--- src/rtl/pipe_idexe_stage.sv ---
// -----------------------------------------------------------------------------
// pipe_idexe_stage
//   ID/EXE pipeline register with a valid/ready handshake. Load-use stalls
//   (e_ready=0) and branch flushes (flush=1) are handled inside the stage. With
//   SKID=1 a second (skid) entry lets the upstream ready be a pure register
//   output. With SKID=0 there is a single entry and d_ready is combinational.
//
// Ports
//   clock, resetn         rising-edge clock, asynchronous active-low reset
//   d_valid / d_ready     ID-side handshake
//   flush                 synchronous kill of every held entry (beats accept)
//   dwreg..djal, daluc,   ID payload: control bits, ALU control, destination
//   drn, dpc4, da, db,    register, PC+4, operands and immediate
//   dimm
//   e_valid / e_ready     EXE-side handshake
//   ewreg..ejal, ealuc,   EXE copy of the payload. ewreg/em2reg/ewmem/ejal
//   ern0, epc4, ea, eb,   are forced to 0 while e_valid=0, and the remaining
//   eimm                  fields hold their last register contents.
//   bubble_cnt            saturating count of edges seen with e_valid=0
// -----------------------------------------------------------------------------
module pipe_idexe_stage #(
   parameter int DATA_W = 32,
   parameter int ALUC_W = 4,
   parameter int RN_W   = 5,
   parameter int SKID   = 1,
   parameter int PERF_W = 16
) (
   input  logic              clock,
   input  logic              resetn,
   input  logic              d_valid,
   output logic              d_ready,
   input  logic              flush,
   input  logic              dwreg,
   input  logic              dm2reg,
   input  logic              dwmem,
   input  logic              daluimm,
   input  logic              dshift,
   input  logic              djal,
   input  logic [ALUC_W-1:0] daluc,
   input  logic [RN_W-1:0]   drn,
   input  logic [DATA_W-1:0] dpc4,
   input  logic [DATA_W-1:0] da,
   input  logic [DATA_W-1:0] db,
   input  logic [DATA_W-1:0] dimm,
   output logic              e_valid,
   input  logic              e_ready,
   output logic              ewreg,
   output logic              em2reg,
   output logic              ewmem,
   output logic              ealuimm,
   output logic              eshift,
   output logic              ejal,
   output logic [ALUC_W-1:0] ealuc,
   output logic [RN_W-1:0]   ern0,
   output logic [DATA_W-1:0] epc4,
   output logic [DATA_W-1:0] ea,
   output logic [DATA_W-1:0] eb,
   output logic [DATA_W-1:0] eimm,
   output logic [PERF_W-1:0] bubble_cnt
);

   localparam int PW = 6 + ALUC_W + RN_W + 4 * DATA_W;

   // Saturating increment: sticks at all-ones instead of wrapping to zero.
   function automatic logic [PERF_W-1:0] sat_inc(input logic [PERF_W-1:0] v);
      if (&v) return v;
      return v + {{(PERF_W-1){1'b0}}, 1'b1};
   endfunction

   // ---- stage p0: ID payload as presented by decode ----
   logic [PW-1:0] pay_p0;
   assign pay_p0 = {dwreg, dm2reg, dwmem, daluimm, dshift, djal,
                    daluc, drn, dpc4, da, db, dimm};

   logic          accept;
   logic          consume;
   logic [PW-1:0] main_p1;
   logic          vld_p1;

   assign accept  = d_valid & d_ready;
   assign consume = vld_p1 & e_ready;

   // ---- stage p1: main entry (and optional skid entry) ----
   generate
      if (SKID != 0) begin : g_skid
         logic [PW-1:0] skid_p1;
         logic          skid_vld_p1;

         // skid_vld_p1 is a flop, so d_ready is registered.
         assign d_ready = ~skid_vld_p1;

         always_ff @(posedge clock or negedge resetn) begin
            if (!resetn) begin
               vld_p1      <= 1'b0;
               skid_vld_p1 <= 1'b0;
               main_p1     <= '0;
               skid_p1     <= '0;
            end else if (flush) begin
               vld_p1      <= 1'b0;
               skid_vld_p1 <= 1'b0;
            end else if (!vld_p1 || consume) begin
               // Main frees up this edge. The skid entry is older than
               // anything arriving now, and d_ready=0 while it is full, so
               // the two cases never collide.
               if (skid_vld_p1) begin
                  main_p1     <= skid_p1;
                  vld_p1      <= 1'b1;
                  skid_vld_p1 <= 1'b0;
               end else if (accept) begin
                  main_p1 <= pay_p0;
                  vld_p1  <= 1'b1;
               end else begin
                  vld_p1 <= 1'b0;
               end
            end else if (accept) begin
               // Main is stalled: park the new payload behind it.
               skid_p1     <= pay_p0;
               skid_vld_p1 <= 1'b1;
            end
         end
      end else begin : g_single
         assign d_ready = ~vld_p1 | e_ready;

         always_ff @(posedge clock or negedge resetn) begin
            if (!resetn) begin
               vld_p1  <= 1'b0;
               main_p1 <= '0;
            end else if (flush) begin
               vld_p1 <= 1'b0;
            end else if (!vld_p1 || consume) begin
               if (accept) begin
                  main_p1 <= pay_p0;
                  vld_p1  <= 1'b1;
               end else begin
                  vld_p1 <= 1'b0;
               end
            end
         end
      end
   endgenerate

   // Idle-cycle counter for performance monitoring.
   always_ff @(posedge clock or negedge resetn) begin
      if (!resetn)      bubble_cnt <= '0;
      else if (!vld_p1) bubble_cnt <= sat_inc(bubble_cnt);
   end

   // ---- stage p1 -> EXE: unpack and gate side-effecting controls ----
   logic m_wreg, m_m2reg, m_wmem, m_jal;

   assign {m_wreg, m_m2reg, m_wmem, ealuimm, eshift, m_jal,
           ealuc, ern0, epc4, ea, eb, eimm} = main_p1;

   // A bubble must never write a register or memory, or link on jal.
   assign e_valid = vld_p1;
   assign ewreg   = m_wreg  & vld_p1;
   assign em2reg  = m_m2reg & vld_p1;
   assign ewmem   = m_wmem  & vld_p1;
   assign ejal    = m_jal   & vld_p1;

endmodule

--- config.mk ---
export PLATFORM = asap7
export DESIGN_NAME = pipe_idexe_stage
export DESIGN_NICKNAME = d
export VERILOG_FILES = /design/src/rtl/pipe_idexe_stage.sv
export SDC_FILE = /design/constraint.sdc
export NUM_CORES = 1
export LEC_CHECK = 0
export BUFFER_PORTS_ARGS = -buffer_cell BUFx2_ASAP7_75t_R
export CAP_MARGIN = 20
export CORE_ASPECT_RATIO = 0.9
export CORE_MARGIN = 1
export CORE_UTILIZATION = 40
export CORNER = BC
export CTS_CLUSTER_SIZE = 24
export DETAILED_ROUTE_END_ITERATION = 10
export MAX_ROUTING_LAYER = M5
export PLACE_DENSITY = 0.6
export SYNTH_ARGS = -nofsm -noshare
export SYNTH_HDL_FRONTEND = slang
export SYNTH_SLANG_ARGS = --single-unit
export TNS_END_PERCENT = 30
--- constraint.sdc ---
# times in ps, capacitances in fF
create_clock -name clock -period 220 [get_ports clock]
set_clock_uncertainty 20 [all_clocks]
set_input_delay 22 -clock clock [delete_from_list [all_inputs] [get_ports clock]]
set_output_delay 22 -clock clock [all_outputs]
set_load 1 [all_outputs]
======== Word-level counts from Yosys, hierarchy flattened ========
Index checks and enable logic that the tools add are counted.
word-level totals
  bits in registers ....................... 304
  latch bits .............................. 0
  RAM bits ................................ 0
  memory bits (read-only) ................. 0
  input bits .............................. 148
  word-level logic and storage cells ...... 38
  memories kept ........................... 0
operators by class
  add/subtract/negate cells ............... 1
  multiply operators ...................... 0
  div/mod/pow operators ................... 0
  order comparisons ....................... 0
  equal/unequal tests ..................... 1
  shifts and indexed selects .............. 0
  multiplexer cells ....................... 12
  bitwise gates (word level) .............. 10
  reduce and logical (&&, ||, !) cells .... 9
operators with widths
  operator                                                          number
  143-bit 2-to-1 mux                                                2
  16-bit by 1-bit adder with 16-bit output (second input constant)  1
  16-bit 2-to-1 mux                                                 1
  16-bit AND reduction                                              1
  1-bit 2-to-1 mux                                                  9
  1-bit bitwise AND                                                 6
  3-bit AND reduction                                               2
  1-bit inverter                                                    4
  2-bit nonzero test                                                2
  3-bit nonzero test                                                1
  2-bit != test (second input constant)                             1
  2-bit AND reduction                                               1
  1-bit logical NOT                                                 1
  1-bit logical OR                                                  1

======== Longest topological paths before layout ========
  word-level depth ........................ 6
  mapped depth ............................ 8
  depth with buffers taken out ............ 4

======== Worst setup path before layout ========
OpenSTA, ideal clock, no wires.
  path kind ............................... reg-to-reg
  start ................................... reg g_skid.skid_vld_p1
  end ..................................... reg main_p1[100]
  arrival ................................. 174.2 ps
  data required time ...................... 184.8 ps
  setup slack ............................. 10.6 ps
  cell stages (with the launch flop) ...... 7
  path buffers ............................ 3
  path through ............................ DFFASRHQNx1 > BUFx4f > AOI211x1 > BUFx6f > BUFx3 > OA211x2 > AOI21x1
between the ends
  longest elaborated chain between the ends .. 4
ends and longest elaborated chain
  what                           RTL line  RTL
  start, declared                87        logic skid_vld_p1;
  start signal, assigned         95        skid_vld_p1 <= 1'b0;
  start signal, assigned         100       skid_vld_p1 <= 1'b0;
  start signal, assigned         108       skid_vld_p1 <= 1'b0;
  1-bit inverter                 90        assign d_ready = ~skid_vld_p1;
  1-bit bitwise AND              80        assign accept = d_valid & d_ready;
  2-bit nonzero test (no line)   --
  3-bit AND reduction (no line)  --
  end signal, assigned           106       main_p1 <= skid_p1;
  end signal, assigned           110       main_p1 <= pay_p0;
  end, declared                  77        logic [PW-1:0] main_p1;
Several ways; a longest one is shown, not always the timed one.
A chain may end at the register's enable or synchronous reset.

======== Worst setup path in the final report ========
  start ................................... reg g_skid.skid_vld_p1
  end ..................................... reg main_p1[66]
Same word-level chain as after synthesis.

==> summary.md <==
| Metric | Value |
|---|---|
| Antenna viol nets, final | 0 |
| Total GRT Usage | 12.2% |
| Post-route insts no fill | 2843 |
| Flops & latches, synth | 304 |
| RSZ-0062 raised after global routing | true |
| Area share of fa/ha/maj cells after synthesis | 0% |
| DR WL M4 | 546 µm |
| Simple-gate share of the synthesized area | 13.2% |
| Largest net degree at the start of global routing | 54 |
| M3 wire length | 2760 µm |
| Worst Path Arrival | 248 ps |
| Peak supply drop | 8.17 mV |
| Post-route clock period utilization | 100% |
| Drt first pass iters | 6 |
| Vias in the first global route | 15493 |
| XOR/XNOR Fraction of Synth Area | 0.595% |
| Post-Route WL | 5540 µm |
| Remaining global-route overflow | 0 |
| Die Y | 24.2 µm |
| Worst-Skew Late Latency | 65 ps |
| Compound-Gate Fraction of Synth Area | 21.7% |
| Final worst slack | -0.219 ps |
| Count of final setup violators | 1 |
| Layout Nets | 2819 |
| Commonest register cell after synthesis | DFFASRHQNx1 |
| Syn Area/Cell | 0.148 µm² |
| Minimum clock period | 220 ps |
| Syn. warnings | 1 |
| Vias/cell | 6.40 |
| Leading area contributor after synthesis | DFFASRHQNx1 |
| Critical Path End Type | flip-flop |
| Worst hold-check path type | input port to async pin |
| Gate Count Post-Synth | 1472 |
| IO Pins | 309 |
| Failing checks | negative hold slack, negative setup slack |
| Routability cong. | 0.625 |
| Critical Path Source Type | flip-flop |
| Vias | 18187 |
| WHS | -1.75 ps |
| P&R area growth vs syn | 41.3% |
| Critical path type | flip-flop to flip-flop |
| Place WS | 12.4 ps |
| Largest cells by area after synthesis | DFFASRHQNx1 (53%), AOI21x1 (7.9%), OA211x2 (7.7%), BUFx2 (6.4%), NOR2x1 (6.1%) |
| Outcome | finished, violations left |
| Starting Density | 40.6% |
| Filler instances | 2512 |
| IO buf count | 308 |
| R2R cell count | 6 |
| Detailed Route Iter0 Violations | 411 |
| Synthesized area | 218 µm² |
| Fin. max-slew vios | 0 |
| Top-count cell post-synth | DFFASRHQNx1 |
| Die area | 643 µm² |
| Antenna cells | 0 |
| Critical Path RT | 248 ps |
| Die X | 26.6 µm |
| Post-synth top cells | DFFASRHQNx1 (304), BUFx2 (191), INVx1 (159), NOR2x1 (153), AOI21x1 (148) |
| Largest family of logic cells by synthesized area | compound AO/OA/AOI/OAI gates |
| Cts bufs inserted | 17 |
| H-Tree Depth | 1 |
| CTS Buffer Depth | 3 |
| Share of layout cells above drive strength 1 | 48.6% |
| Cell variety after synth | 26 |
| Hold Vio Cnt, Final | 3 |
| Pwr Density | 20000 nW/µm² |
| # rows | 81 |
| Post-synth top area share | 52.8% |
| Worst slew margin | 39.9% |
| Global-route wire length before repair | 8030 µm |
| HPWL Detailed | 3470 µm |
| CTS tree | done |
| Worst-Margin Slew | 192 ps |
| Wire length on M2 | 2020 µm |
| Leakage | 154 nW |
| CTS root buf | BUFx8 |
| Seq/Total Area, Yosys | 52.8% |
| Core area | 537 µm² |
| Reg2reg start | g_skid.skid_vld_p1 |
| Wire length per cell | 1.95 µm |
| CTS sink count | 304 |
| Async set or reset register ratio after synthesis | 100% |
| Fmax | 4540 MHz |
| Clk slew on worst S/H paths | 14 ps |
| Worst-path fanout max | 24 |
| Worst setup path start | g_skid.skid_vld_p1 |
| Total of max-cap violations | 0 |
| Cells after DPL | 2084 |
| Residual DRC | 0 |
[sequential cells by signal (all words and copies together), names as in the netlist]
register,cells
bubble_cnt,16
e_valid,1
g_skid.skid_p1,143
g_skid.skid_vld_p1,1
main_p1,143
[area by class of cell]
cell class / instances / area, µm² / share of cell area, %
flip-flops and latches: 304 / 115 / 37.4
inverters: 160 / 7.04 / 2.29
clock inverters: 3 / 0.277 / 0.0899
multi-input cells: 774 / 77.4 / 25.1
clock buffers: 26 / 6.34 / 2.06
well taps: 162 / 4.72 / 1.53
tie cells: 304 / 13.3 / 4.31
repair buffers: 1110 / 83.9 / 27.2
[kinds of logic (layout without fill, tap and decap cells)]
group,count (synthesis),count (layout)
AOI/OAI and AO/OA,441,441
xor gates and xnor gates,8,8
buffers and inverters,393,1299
DFF,304,304
other,1,304
and+or+nand+nor,325,325
[where the power goes]
| group | switching [mW] | internal [mW] | leakage, nW |
|---|---|---|---|
| Clock | 0.735 | 0.801 | 6.35 |
| Sequential | 0.363 | 2.48 | 36.3 |
| Combinational | 0.772 | 1.00 | 112 |
| Total | 1.87 | 4.29 | 154 |
[cell usage in the layout, fill, tap and decap left out, drive strengths merged, types with 144 or more instances in the layout]
cell type,count
BUF,1136
DFFASRHQN,304
TIEHI,304
INV,163
NOR2,154
AOI21,148
AO21,145
NAND2,144
OA211,144
[critical path, cell delays in order (launching register included)]
cell	delay, ps
DFFASRHQNx1	47
BUFx3	21
AOI211x1	19
BUFx3	24
BUFx6f	20
OA211x2	33
AOI21x1	10
[path summary, 6_finish.rpt]
path,end,slack [ps]
min in group clock,main_p1[142],4
hold / removal,bubble_cnt[10],-2
setup / recovery,main_p1[66],-0.2
max in group asynchronous,g_skid.skid_p1[22],73
hold reg to reg,main_p1[110],19
setup reg to reg,main_p1[66],-0.2
[stage by stage]
stage / power [mW] / hold WS (ps) / setup TNS [ps] / instance area, µm² / utilization [%]
after CTS: 6.05 / -31.3 / -2.25 / 286 / 53.2
after global placement: 4.32 / 1.40 / 0 / 248 / 46.2
after detailed placement: 4.34 / 1.85 / 0 / 248 / 46.2
after global routing: 6.35 / 2.68 / -24.4 / 308 / 57.3
after floorplan: 3.97 / -14.9 / 0 / 231 / -
final: 6.16 / -1.75 / -0.219 / 308 / 57.3
[layer usage]
layer,vias up,part of all wire [%],global-route usage (%)
M1,6749,-,-
M2,10081,37,23.0
M3,1158,50,18.6
M4,199,9.9,2.31
M5,0,3.8,2.06
M6,0,0,-
M7,-,0,-
[what timing repair did]
item	CTS	global route
hold buffers	426	304
setup buffers	1	0
hold endpoints to repair	592	211
resized for setup	7	5
pin swaps	0	1
setup endpoints to repair	2	8
gates cloned	0	0
(Power assumes the default switching activity.)
